$ cat src/rtl/usb_cdc_bridge_pkg.sv
// Shared constants and types for the USB CDC register bridge.
// Opcodes, reply bytes and the command FSM state encoding.
package usb_cdc_bridge_pkg;

  localparam logic [7:0] OP_WRITE = 8'h57;
  localparam logic [7:0] OP_READ  = 8'h52;
  localparam logic [7:0] RSP_OK   = 8'h4B;
  localparam logic [7:0] RSP_ERR  = 8'h3F;

  typedef enum logic [1:0] {
    IDLE,
    GET_ADDR,
    GET_DATA,
    RESP
  } bridge_state_t;

endpackage

$ cat src/rtl/usb_cdc_reg_bridge_if.sv
// Byte-stream handshakes between the CDC core and the bridge.
// master = CDC side, slave = bridge side.
interface usb_cdc_reg_bridge_if;

  logic [7:0] rx_data;
  logic       rx_valid;
  logic       rx_ready;
  logic [7:0] tx_data;
  logic       tx_valid;
  logic       tx_ready;

  modport master (
    output rx_data, rx_valid, tx_ready,
    input  rx_ready, tx_data, tx_valid
  );

  modport slave (
    input  rx_data, rx_valid, tx_ready,
    output rx_ready, tx_data, tx_valid
  );

endinterface

$ cat src/rtl/usb_cdc_bridge_regfile.sv
// Small 8-bit register file: one write port, one async read port.
// Whole array is also exported flattened, reg k at [8k+7:8k].
module usb_cdc_bridge_regfile #(
  parameter int NUM_REGS = 4,
  parameter int AW       = 2
) (
  input  logic                    clk,
  input  logic                    rst_n,
  input  logic                    we,
  input  logic [AW-1:0]           waddr,
  input  logic [7:0]              wdata,
  input  logic [AW-1:0]           raddr,
  output logic [7:0]              rdata,
  output logic [8*NUM_REGS-1:0]   q
);

  logic [NUM_REGS-1:0][7:0] mem;

  // Register storage, cleared by reset.
  always_ff @(posedge clk or negedge rst_n) begin
    if (!rst_n) begin
      mem <= '0;
    end else if (we) begin
      mem[waddr] <= wdata;
    end
  end

  assign rdata = mem[raddr];
  assign q     = mem;

endmodule

$ cat src/rtl/usb_cdc_reg_bridge.sv
// Command decoder for the CDC byte stream: W addr data / R addr.
// Holds the FSM, the mid-command timeout and the reply register.
module usb_cdc_reg_bridge
  import usb_cdc_bridge_pkg::*;
#(
  parameter int NUM_REGS     = 4,
  parameter int IDLE_TIMEOUT = 48000
) (
  input  logic                  clk,
  input  logic                  rst_n,
  usb_cdc_reg_bridge_if.slave   bus,
  output logic [8*NUM_REGS-1:0] reg_out,
  output logic                  err
);

  localparam int AW = (NUM_REGS > 1) ? $clog2(NUM_REGS) : 1;
  localparam logic [7:0] NREG8 = 8'(NUM_REGS);

  bridge_state_t state_q, state_d;
  logic       is_wr_q, is_wr_d;
  logic [7:0] addr_q, addr_d;
  logic [7:0] tx_data_q, rsp;
  logic       tx_valid_q;
  logic       err_q, err_d;
  logic       we;
  logic [7:0] rdata;
  logic       accept;
  logic       wait_st;
  logic       timeout;

  assign bus.rx_ready = (state_q != RESP);
  assign bus.tx_data  = tx_data_q;
  assign bus.tx_valid = tx_valid_q;
  assign err          = err_q;

  assign accept  = bus.rx_valid & bus.rx_ready;
  assign wait_st = (state_q == GET_ADDR) || (state_q == GET_DATA);

  usb_cdc_bridge_regfile #(
    .NUM_REGS (NUM_REGS),
    .AW       (AW)
  ) u_regfile (
    .clk   (clk),
    .rst_n (rst_n),
    .we    (we),
    .waddr (addr_q[AW-1:0]),
    .wdata (bus.rx_data),
    .raddr (bus.rx_data[AW-1:0]),
    .rdata (rdata),
    .q     (reg_out)
  );

  generate
    if (IDLE_TIMEOUT > 0) begin : g_to
      localparam int TW = $clog2(IDLE_TIMEOUT + 1);
      localparam logic [TW-1:0] TMAX = TW'(IDLE_TIMEOUT);
      logic [TW-1:0] cnt_q;

      // Saturating idle counter, only runs while mid-command.
      always_ff @(posedge clk or negedge rst_n) begin
        if (!rst_n) begin
          cnt_q <= '0;
        end else if (accept || !wait_st) begin
          cnt_q <= '0;
        end else if (cnt_q != TMAX) begin
          cnt_q <= cnt_q + 1'b1;
        end
      end

      assign timeout = wait_st && (cnt_q == TMAX);
    end else begin : g_no_to
      assign timeout = 1'b0;
    end
  endgenerate

  // Next-state, reply byte, write strobe and error decode.
  always_comb begin
    state_d = state_q;
    is_wr_d = is_wr_q;
    addr_d  = addr_q;
    rsp     = tx_data_q;
    err_d   = 1'b0;
    we      = 1'b0;
    unique case (state_q)
      IDLE: begin
        if (accept) begin
          if (bus.rx_data == OP_WRITE ||
              bus.rx_data == OP_READ) begin
            is_wr_d = (bus.rx_data == OP_WRITE);
            state_d = GET_ADDR;
          end else begin
            state_d = RESP;
            rsp     = RSP_ERR;
            err_d   = 1'b1;
          end
        end
      end
      GET_ADDR: begin
        if (accept) begin
          addr_d = bus.rx_data;
          if (is_wr_q) begin
            state_d = GET_DATA;
          end else begin
            state_d = RESP;
            if (bus.rx_data < NREG8) begin
              rsp = rdata;
            end else begin
              rsp   = RSP_ERR;
              err_d = 1'b1;
            end
          end
        end else if (timeout) begin
          state_d = IDLE;
          err_d   = 1'b1;
        end
      end
      GET_DATA: begin
        if (accept) begin
          state_d = RESP;
          if (addr_q < NREG8) begin
            we  = 1'b1;
            rsp = RSP_OK;
          end else begin
            rsp   = RSP_ERR;
            err_d = 1'b1;
          end
        end else if (timeout) begin
          state_d = IDLE;
          err_d   = 1'b1;
        end
      end
      RESP: begin
        if (tx_valid_q && bus.tx_ready) begin
          state_d = IDLE;
        end
      end
      default: state_d = IDLE;
    endcase
  end

  // State, command latches and registered reply outputs.
  always_ff @(posedge clk or negedge rst_n) begin
    if (!rst_n) begin
      state_q    <= IDLE;
      is_wr_q    <= 1'b0;
      addr_q     <= 8'h00;
      tx_data_q  <= 8'h00;
      tx_valid_q <= 1'b0;
      err_q      <= 1'b0;
    end else begin
      state_q    <= state_d;
      is_wr_q    <= is_wr_d;
      addr_q     <= addr_d;
      tx_data_q  <= rsp;
      tx_valid_q <= (state_d == RESP);
      err_q      <= err_d;
    end
  end

endmodule

$ cat src/flat_wrapper.sv
// flat-port wrapper written by rule: the top's interface ports become plain ports
module usb_cdc_reg_bridge_flat import usb_cdc_bridge_pkg::*;
#(
  parameter int NUM_REGS     = 4,
  parameter int IDLE_TIMEOUT = 48000
)
  (clk, rst_n, reg_out, err, bus_rx_data, bus_rx_valid, bus_tx_ready, bus_rx_ready, bus_tx_data, bus_tx_valid);
  usb_cdc_reg_bridge_if bus_i ();
  input  logic clk;
  input  logic rst_n;
  output logic [8*NUM_REGS-1:0] reg_out;
  output logic err;
  input wire logic [$bits(bus_i.rx_data)-1:0] bus_rx_data;
  input wire logic [$bits(bus_i.rx_valid)-1:0] bus_rx_valid;
  input wire logic [$bits(bus_i.tx_ready)-1:0] bus_tx_ready;
  output wire logic [$bits(bus_i.rx_ready)-1:0] bus_rx_ready;
  output wire logic [$bits(bus_i.tx_data)-1:0] bus_tx_data;
  output wire logic [$bits(bus_i.tx_valid)-1:0] bus_tx_valid;
  assign bus_i.rx_data = bus_rx_data;
  assign bus_i.rx_valid = bus_rx_valid;
  assign bus_i.tx_ready = bus_tx_ready;
  assign bus_rx_ready = bus_i.rx_ready;
  assign bus_tx_data = bus_i.tx_data;
  assign bus_tx_valid = bus_i.tx_valid;
  usb_cdc_reg_bridge #(.NUM_REGS(NUM_REGS), .IDLE_TIMEOUT(IDLE_TIMEOUT)) u_core (.clk(clk), .rst_n(rst_n), .bus(bus_i), .reg_out(reg_out), .err(err));
endmodule
$ cat config.mk
export PLATFORM = ihp-sg13g2
export DESIGN_NAME = usb_cdc_reg_bridge_flat
export DESIGN_NICKNAME = d
export VERILOG_FILES = /design/src/rtl/usb_cdc_bridge_pkg.sv /design/src/rtl/usb_cdc_reg_bridge_if.sv /design/src/rtl/usb_cdc_bridge_regfile.sv /design/src/rtl/usb_cdc_reg_bridge.sv /design/src/flat_wrapper.sv
export SDC_FILE = /design/constraint.sdc
export NUM_CORES = 1
export LEC_CHECK = 0
export BUFFER_PORTS_ARGS = -buffer_cell sg13g2_buf_2
export CAP_MARGIN = 0
export CORE_ASPECT_RATIO = 0.8
export CORE_MARGIN = 18
export CORE_UTILIZATION = 40
export CTS_CLUSTER_SIZE = 8
export DETAILED_ROUTE_END_ITERATION = 10
export PLACE_DENSITY = 0.72
export SLEW_MARGIN = 10
export SYNTH_ARGS = -nofsm -noshare
export SYNTH_HDL_FRONTEND = slang
export SYNTH_SLANG_ARGS = --single-unit
$ cat constraint.sdc
create_clock -name clk -period 1.5 [get_ports clk]
set_clock_uncertainty 0.2 [all_clocks]
set_input_delay 0.225 -clock clk [delete_from_list [all_inputs] [get_ports clk]]
set_output_delay 0.225 -clock clk [all_outputs]
set_load 0.05 [all_outputs]
==> run summary, run 1 <==
largest net degree at the start of global routing: 17
GRT Residual Overflow: 0
H-tree lvl count: 4
DR pass1 iterations: 4
Clock Sinks: 69
Final min period: 1460 ps
hold slack: 98.8 ps
synthesized net count: 281
hold path cells: 3
first-pass GRT wire length: 17.6 mm
Worst EP required: 1510 ps
clock slew at reported path FFs: 30 ps
Arr. time, crit path: 1470 ps
yosys warns: 1
# diodes: 0
Routed Antenna Nets: 0
Worst R2R End: u_core.u_regfile.q[18]
LEAKAGE: 501 nW
Setup crit start kind: input pin
post-synthesis register bit count: 69
root buffer cell: buf_4
most frequent cells in the layout: 69 x dfrbpq_1, 63 x buf_2, 47 x mux2_1
Post-DP HPWL: 8.46 mm
Avg Synthesized Cell Area: 22.3 um2
# Max-Cap Violations: 0
Die Height: 145 um
Crit Path Category: input pin to flip-flop
Post-synth top flop: dfrbpq_1
GPL Wtd Cong: 0.499
sequential-to-total area share from yosys stat: 56.4%
post-synth top area cell: dfrbpq_1
Slew @ Worst Pin: 280 ps
relative slew slack: 88.9%
area of the die: 25200 um2
Clock Path Buffers: 2
vias in the first global route: 2618
Hold Path Class: input pin to flip-flop
worst-skew pair later-pin latency: 330 ps
commonest non-fill, non-tap cell in the layout: dfrbpq_1
CTS Buf Count: 17
area of the multi-input gates: 2410 um2
Fillers: 778
RSZ-0062 raised after global routing: no
Port Buffers: 54
status: complete, but fails checks
proportion of layout cells with a drive suffix above 1: 23.5%
Peak Freq: 685 MHz
Post-Syn Area: 5990 um2
initial antenna violation count: 0
WL/cell: 29.3 um
initial core utilization: 41.5%
max-fanout violation count: 1
WL final: 11.1 mm
Die W: 173 um
Setup TNS Final: 0 ps
DRC violation total after the first TritonRoute iteration: 112
top post-synthesis cells by area: dfrbpq_1 56%, mux2_1 14%, mux4_1 5.1%
core area: 14400 um2
GRT Total Usage: 6.10%
pwr/cell area: 864 nW/um2
Tcrit/Tclk final: 97.3%
net count reported at finish: 382
DR vias: 2352
Critical Path Sink Type: flip-flop
cells after synthesis: 269
tapcell count: 0
Worst VDD drop: 11.9 mV
hold endpoint: u_core.u_regfile.q[16]
io pins: 55
final hold vios: 0
P&R area growth vs syn: 20.3%
row count: 28
Cell variety after synth: 32
Via density: 6.21
placed cell count: 341
CTS tree: built
Synth top area share: 56.4%
worst hold start: bus_rx_data[0]
setup violators final: 0
flop2flop setup slack: 80 ps
fin cells: 379
violated checks: fanout limit
DRC viols: 0
reg-to-reg critical path startpoint: u_core.addr_q[5]
register area: 3380 um2
reg2reg path depth: 4
worst-path fanout max: 8
max-slew violations: 0
==> cell usage after synthesis, types with 3 or more instances <==
cell      number
a21o_1         3
or3_1          3
nand2b_1       7
buf_1          5
and2_1         3
nand2_1       12
a21oi_1        8
dfrbpq_1      69
nand3_1        4
buf_2          4
xor2_1         5
xnor2_1       11
nand4_1        8
mux4_1         8
nor4_1         7
and4_1         3
mux2_1        47
o21ai_1        6
nor2_1        22
inv_1         13
nor3_1         6
==> stage by stage <==
stage / worst slack [ps] / total power, mW / utilization (%) / cell area (um2)
3_5_place_dp: 54.4 / 4.90 / 45.6 / 6570
6_report: 41.1 / 6.23 / 50.0 / 7210
4_1_cts: 31.3 / 6.26 / 49.8 / 7190
5_1_grt: 3.70 / 6.49 / 50.0 / 7210
2_1_floorplan: 162 / 4.44 / - / 5990
3_3_place_gp: 108 / 4.87 / 45.6 / 6570
==> kinds of logic after synthesis <==
kind of cell / count (synthesis) / synth area share, %
flip-flops: 69 / 56.4
multiplexers: 55 / 19.3
buffers and inverters: 25 / 3.63
AO/OA/AOI/OAI: 20 / 3.48
AND/OR/NAND/NOR: 84 / 13.3
XOR/XNOR: 16 / 3.87
==> where the power goes <==
part,switching (mW),internal [mW]
logic,0.934,0.596
clock network,0.516,0.824
registers,0.265,3.09
total,1.72,4.51
==> layout make-up <==
class	count	share of cell area, %
timing repair buffer	94	12.5
clock inverter	11	0.830
sequential	69	46.9
clock buffer	17	5.43
multi-input combinational	175	33.4
inverter	13	0.981
==> metal layers <==
metal,up-vias,global-route usage (%),wire length (um)
Metal5,-,0,0
Metal3,26,9.71,5010
Metal4,0,0.0361,135
Metal2,1089,15.3,5950
Metal1,1237,-,-
==> registers in the layout, indices dropped and copies added, names as in the netlist <==
name / count
u_core.addr_q: 8
u_core.bus.tx_data: 8
u_core.g_to.cnt_q: 16
u_core.u_regfile.q: 32
u_core.is_wr_q: 1
u_core.err: 1
u_core.bus.tx_valid: 1
u_core.state_q: 2
==> worst max-delay path: stages <==
cell	delay, ps
dlygate4sd3_1	350
buf_4	120
and2_2	120
nand4_1	160
or3_2	330
mux2_1	170
==> worst max path at each step <==
stage,slack [ps],endpoint,from
floorplan,160,u_core.u_regfile.q[0],u_core.state_q[1]
global placement,110,u_core.u_regfile.q[16],bus_rx_valid
detailed placement,50,u_core.u_regfile.q[18],bus_rx_valid
CTS,30,u_core.u_regfile.q[18],bus_rx_valid
global route,4,bus_rx_ready,u_core.state_q[0]
finish,40,u_core.u_regfile.q[18],bus_rx_valid
==> repair_timing <==
action | CTS | global route
hold buffers | 10 | 0
gates resized for setup | 0 | 4
hold endpoints to repair | 38 | 0
endpoints found under the setup margin | 0 | 29
setup buffers | 0 | 0
(Power assumes the default switching activity.)
==> inputs of run 2 (changes only) <==
--- a/config.mk
+++ b/config.mk
@@ -13,6 +13,7 @@
 export CTS_CLUSTER_SIZE = 8
 export DETAILED_ROUTE_END_ITERATION = 10
 export PLACE_DENSITY = 0.72
+export SETUP_SLACK_MARGIN = 0.02
 export SLEW_MARGIN = 10
 export SYNTH_ARGS = -nofsm -noshare
 export SYNTH_HDL_FRONTEND = slang
==> constraint.sdc (replaced) <==
create_clock -name clk -period 1.8 [get_ports clk]
set_clock_uncertainty 0.2 [all_clocks]
set_input_delay 0.27 -clock clk [delete_from_list [all_inputs] [get_ports clk]]
set_output_delay 0.27 -clock clk [all_outputs]
set_load 0.05 [all_outputs]
==> run 2 against run 1 <==
- the run still ends with fanout limit unresolved
- clock-buffer cell count unchanged
- sequential share of layout area up 0.66 points
- register-to-register slack better by 230 ps
- combinational power down 17%
- via count down 1.1%
- cell count down 2.4%
- total power down 17%
- setup slack better by 200 ps
- critical path depth unchanged
- routed wire length down 3.8%
- sequential power down 17%
- non-clock buffer count down 9
- highest routed layer unchanged
==> run summary, run 2 (same netlist as run 1, synthesis figures left out) <==
Metal4 routed WL: 191 um (+41%)
pwr/cell area: 727 nW/um2 (-16%)
Clock Path Buffers: 2 (unchanged)
# diodes: 0 (unchanged)
crit-path max cell delay: 360 ps (about the same)
Area after DPL: 6510 um2 (-0.91%)
GRT Residual Overflow: 0 (unchanged)
Peak Freq: 643 MHz
H-tree lvl count: 4 (unchanged)
Critical Path Sink Type: flip-flop
Setup WS post-layout: 246 ps (+205 ps)
Setup TNS Final: 0 ps (unchanged)
status: complete, but fails checks
worst-path fanout max: 8 (unchanged)
root buffer cell: buf_4
Top Metal Used: Metal4
dpl ws: 288 ps (+234 ps)
RSZ-0062 raised after global routing: no
row count: 28 (unchanged)
DR vias: 2326 (-1.1%)
relative slew slack: 87.1% (-1.7 points)
P&R area growth vs syn: 18.6%
Metal3 wire len: 4.98 mm (-0.72%)
Worst EP required: 1810 ps (+300 ps)
Post-CTS Setup Bufs: 0 (unchanged)
WL/cell: 28.9 um (-1.4%)
core area: 14400 um2 (unchanged)
Die Height: 145 um (unchanged)
first-pass GRT wire length: 16.9 mm (-4.3%)
CTS tree: built
max-fanout violation count: 1 (unchanged)
family with the most delay on the worst path: simple AND/OR/NAND/NOR gates
Crit-path slowest cell: dlygate4sd3_1
Hold Path Class: input pin to flip-flop
placed cell count: 333 (-2.3%)
post_cts resized: 0 (unchanged)
Tcrit/Tclk final: 86.3%
initial core utilization: 41.5% (unchanged)
Clock Sinks: 69 (unchanged)
io pins: 55 (unchanged)
largest net degree at the start of global routing: 17 (unchanged)
routed length on Metal2: 5.52 mm (-7.3%)
Final min period: 1550 ps
violated checks: fanout limit
Setup crit start kind: input pin
Design Area, Final: 7110 um2 (-1.4%)
GRT Total Usage: 5.97% (-0.12 points)
vias in the first global route: 2497 (-4.6%)
commonest non-fill, non-tap cell in the layout: dfrbpq_1
Routed Antenna Nets: 0 (unchanged)
final hold vios: 0 (unchanged)
Post-DP HPWL: 8.02 mm (-5.3%)
Slew @ Worst Pin: 323 ps (+43.6 ps)
Crit Path Category: input pin to flip-flop
proportion of layout cells with a drive suffix above 1: 21.6% (-1.9 points)
Worst VDD drop: 8.93 mV (-25%)
net count reported at finish: 373 (-2.4%)
Arr. time, crit path: 1560 ps (+90 ps)
LEAKAGE: 503 nW (+0.39%)
fin cells: 370 (-2.4%)
max reg flops: 32 (unchanged)
GPL Wtd Cong: 0.501 (+0.38%)
max-slew violations: 0 (unchanged)
setup violators final: 0 (unchanged)
Die W: 173 um (unchanged)
Bufs and invs on worst path: 2 (unchanged)
area of the die: 25200 um2 (unchanged)
DRC violation total after the first TritonRoute iteration: 83 (-26%)
worst-skew pair later-pin latency: 330 ps (about the same)
initial antenna violation count: 0 (unchanged)
Fillers: 790 (+1.5%)
CP cell instances: dlygate4sd3_1 -> buf_2 -> or3_1 -> nor4_2 -> a21o_1 -> mux2_1
Via density: 6.29 (+1.3%)
most frequent cells in the layout: 69 x dfrbpq_1, 55 x buf_2, 47 x mux2_1
Port Buffers: 54 (unchanged)
tapcell count: 0 (unchanged)
DRC viols: 0 (unchanged)
clock slew at reported path FFs: 30 ps (about the same)
# Max-Cap Violations: 0 (unchanged)
WL final: 10.7 mm (-3.8%)
DR pass1 iterations: 4 (unchanged)
CTS Buf Count: 17 (unchanged)
Hold-fix buffers, CTS: 9 (-1)
-- run 2: area by class of cell --
type                       instances  area (um2)  share of cell area [%]
timing repair buffer              85         813                    11.4
clock buffer                      17         392                    5.51
sequential                        69        3380                    47.5
inverter                          13        70.8                   0.995
multi-input combinational        175        2400                    33.7
clock inverter                    11        59.9                   0.842
-- run 2: metrics by stage --
step           total power [mW]  hold slack (ps)  utilization (%)
2_1_floorplan              3.70             82.3                -
3_3_place_gp               4.05             99.9             45.1
3_5_place_dp               4.06              109             45.1
4_1_cts                    5.19             38.6             49.3
5_1_grt                    5.38             37.9             49.3
6_report                   5.17             47.2             49.3
-- run 2: power breakdown --
group,switching (mW),internal (mW)
clock network,0.431,0.687
registers,0.206,2.58
logic,0.779,0.488
total,1.42,3.75
-- run 2: final timing paths --
path,to,cells past startpoint,from,slack (ps)
worst max-delay path,u_core.bus.tx_data[6],6,bus_rx_data[3],250
worst min-delay path,u_core.addr_q[0],3,bus_rx_data[0],50
worst max register to register,u_core.u_regfile.q[8],5,u_core.addr_q[3],310
worst min register to register,u_core.bus.tx_data[2],1,u_core.bus.tx_data[2],110
max in group asynchronous,u_core.bus.tx_data[3],4,rst_n,570
min in group asynchronous,u_core.addr_q[4],2,rst_n,320
-- run 2: worst reg2reg max path: stages (launching register included) --
cell and delay [ps]:
dfrbpq_1 210, nor4_1 230, and3_1 190, nand4_1 110
buf_1 240, mux2_1 200
-- run 2: per-layer routing --
layer   GRT usage [%]  vias to the layer above
Metal1              -                     1217
Metal4              0                        0
Metal5              0                        -
Metal2           14.5                     1080
Metal3           9.94                       29
==> inputs of run 3 (changes only) <==
--- a/config.mk
+++ b/config.mk
@@ -7,12 +7,14 @@
 export LEC_CHECK = 0
 export BUFFER_PORTS_ARGS = -buffer_cell sg13g2_buf_2
 export CAP_MARGIN = 0
+export CELL_PAD_IN_SITES_DETAIL_PLACEMENT = 1
+export CELL_PAD_IN_SITES_GLOBAL_PLACEMENT = 1
 export CORE_ASPECT_RATIO = 0.8
 export CORE_MARGIN = 18
 export CORE_UTILIZATION = 40
 export CTS_CLUSTER_SIZE = 8
 export DETAILED_ROUTE_END_ITERATION = 10
-export PLACE_DENSITY = 0.72
+export PLACE_DENSITY = 0.84
 export SETUP_SLACK_MARGIN = 0.02
 export SLEW_MARGIN = 10
 export SYNTH_ARGS = -nofsm -noshare
==> constraint.sdc (replaced) <==
create_clock -name clk -period 1.4 [get_ports clk]
set_clock_uncertainty 0.2 [all_clocks]
set_input_delay 0.21 -clock clk [delete_from_list [all_inputs] [get_ports clk]]
set_output_delay 0.21 -clock clk [all_outputs]
set_load 0.05 [all_outputs]
==> run 3 against run 2 <==
- the run still ends with fanout limit unresolved
- cell count is 5.9% higher
- global-route usage up 1.0 points
- worst hold slack lost 33 ps
- core utilization rose by 1.8 points
- die area unchanged
- critical path type is now flip-flop to flip-flop
==> run summary, run 3 (same netlist as run 1, synthesis figures left out) <==
max-slew violations: 0 (unchanged)
core area: 14400 um2 (unchanged)
worst-path fanout max: 8 (unchanged)
fin cells: 392 (+5.9%)
clock slew at reported path FFs: 30 ps (about the same)
CP cell instances: nor4_2 -> nand4_1 -> buf_2 -> nor3_2 -> buf_8 -> mux2_1
Final min period: 1400 ps
CTS Buf Count: 17 (unchanged)
CTS tree: built
Post-DP HPWL: 9.23 mm (+15%)
RSZ-0062 raised after global routing: yes
Comb pwr share: 26.1% (+1.6 points)
GRT Total Usage: 7.01% (+1.0 points)
GRT Residual Overflow: 0 (unchanged)
Clock Sinks: 69 (unchanged)
WL/cell: 32.5 um (+13%)
worst-skew pair later-pin latency: 330 ps (about the same)
GPL Wtd Cong: 0.494 (-1.5%)
root buffer cell: buf_4
vias in the first global route: 2723 (+9.1%)
Port Buffers: 54 (unchanged)
Clock Path Buffers: 2 (unchanged)
P&R area growth vs syn: 22.9%
# diodes: 0 (unchanged)
setup violators final: 0 (unchanged)
Critical Path Sink Type: flip-flop
pwr/cell area: 931 nW/um2 (+28%)
Arr. time, crit path: 1410 ps (-150 ps)
final core occ: 51.1% (+1.8 points)
Setup TNS Final: 0 ps (unchanged)
Psw: 1.93 mW (+37%)
Via density: 6.30 (+0.23%)
clock power share: 21.3% (-0.3 points)
Metal4 routed WL: 142 um (-26%)
net count reported at finish: 395 (+5.9%)
Design Area, Final: 7370 um2 (+3.6%)
DR pass1 iterations: 4 (unchanged)
violated checks: fanout limit
first-pass GRT wire length: 19.7 mm (+17%)
Bufs and invs on worst path: 2 (unchanged)
Peak Freq: 715 MHz
initial antenna violation count: 0 (unchanged)
Die W: 173 um (unchanged)
largest net degree at the start of global routing: 17 (unchanged)
status: complete, but fails checks
commonest non-fill, non-tap cell in the layout: dfrbpq_1
tapcell count: 0 (unchanged)
DRC viols: 0 (unchanged)
H-tree lvl count: 4 (unchanged)
Seq pwr share: 52.6% (-1.2 points)
Area after DPL: 6670 um2 (+2.5%)
switch share: 28.2% (+0.80 points)
Metal3 wire len: 5.68 mm (+14%)
P_int: 4.92 mW (+31%)
WL final: 12.8 mm (+19%)
row count: 28 (unchanged)
dpl ws: -33.3 ps (-321 ps)
max-fanout violation count: 1 (unchanged)
DR vias: 2470 (+6.2%)
initial core utilization: 41.5% (unchanged)
area of the die: 25200 um2 (unchanged)
routed length on Metal2: 6.93 mm (+26%)
placed cell count: 348 (+4.5%)
relative slew slack: 90.3% (+3.2 points)
Setup WS post-layout: 0.881 ps (-245 ps)
# Max-Cap Violations: 0 (unchanged)
Tcrit/Tclk final: 99.9%
Fillers: 913 (+16%)
register area: 3390 um2 (+0.38%)
Crit Path Category: flip-flop to flip-flop
Worst VDD drop: 8.05 mV (-9.9%)
Crit-path slowest cell: nand4_1
DRC violation total after the first TritonRoute iteration: 126 (+52%)
proportion of layout cells with a drive suffix above 1: 26.3% (+4.7 points)
Routed Antenna Nets: 0 (unchanged)
family with the most delay on the worst path: simple AND/OR/NAND/NOR gates
most frequent cells in the layout: 62 x dfrbpq_1, 61 x buf_2, 47 x mux2_1
Hold Path Class: input pin to flip-flop
Setup crit start kind: flip-flop
LEAKAGE: 451 nW (-10%)
area of the multi-input gates: 2420 um2 (+1.1%)
crit-path max cell delay: 210 ps (-150 ps)
Die Height: 145 um (unchanged)
Slew @ Worst Pin: 243 ps (-79.7 ps)
final hold vios: 0 (unchanged)
max reg flops: 32 (unchanged)
io pins: 55 (unchanged)
Worst EP required: 1420 ps (-390 ps)
run 3: path summary, 6_finish.rpt:
| check | from | to | slack (ps) | cells after the start |
|---|---|---|---|---|
| max in group asynchronous | rst_n | u_core.bus.tx_data[1] | 280 | 4 |
| hold reg to reg | u_core.bus.tx_data[3] | u_core.bus.tx_data[3] | 120 | 1 |
| setup reg to reg | u_core.addr_q[2] | u_core.u_regfile.q[0] | 0.9 | 6 |
| hold / removal | bus_rx_data[3] | u_core.u_regfile.q[19] | 10 | 3 |
| min in group asynchronous | rst_n | u_core.u_regfile.q[20] | 300 | 2 |
| setup / recovery | u_core.addr_q[2] | u_core.u_regfile.q[0] | 0.9 | 6 |
run 3: through the flow:
stage	total power [mW]	hold WS (ps)
3_5_place_dp	5.27	110
5_1_grt	7.13	4.71
3_3_place_gp	5.23	102
4_1_cts	6.78	8.67
6_report	6.86	14.5
2_1_floorplan	4.76	82.3
run 3: power groups by stage:
stage / clock [mW] / combinational, mW / sequential, mW
2_1_floorplan: 0 / 0.722 / 4.04
3_3_place_gp: 0 / 1.64 / 3.59
3_5_place_dp: 0 / 1.67 / 3.60
4_1_cts: 1.48 / 1.71 / 3.59
5_1_grt: 1.57 / 1.91 / 3.65
6_report: 1.46 / 1.79 / 3.60
run 3: timing repair:
item	CTS	global route
pin swaps	4	7
hold endpoints to repair	24	0
cloned	0	0
gates resized for setup	3	12
setup endpoints to repair	25	42
setup buffers	1	10
hold buffers	6	0
run 3: worst register-to-register path: cells and delay by family (launching register included):
family	cells	stage delay [ps]
DFF	1	190
buffers and inverters	2	250
and+or+nand+nor	3	490
muxes	1	160
run 3: layout make-up:
type                    instances  area share [%]
repair buffers                107            13.9
flip-flops and latches         69            46.1
inverters                      13           0.961
clock inverters                11           0.813
clock buffers                  17            5.32
multi-input cells             175            32.9
run 3: metal layers:
| layer | share of wire (%) | global-route usage, % |
|---|---|---|
| Metal5 | 0 | 0 |
| Metal2 | 54 | 17.9 |
| Metal3 | 45 | 11.0 |
| Metal4 | 1.1 | 0 |
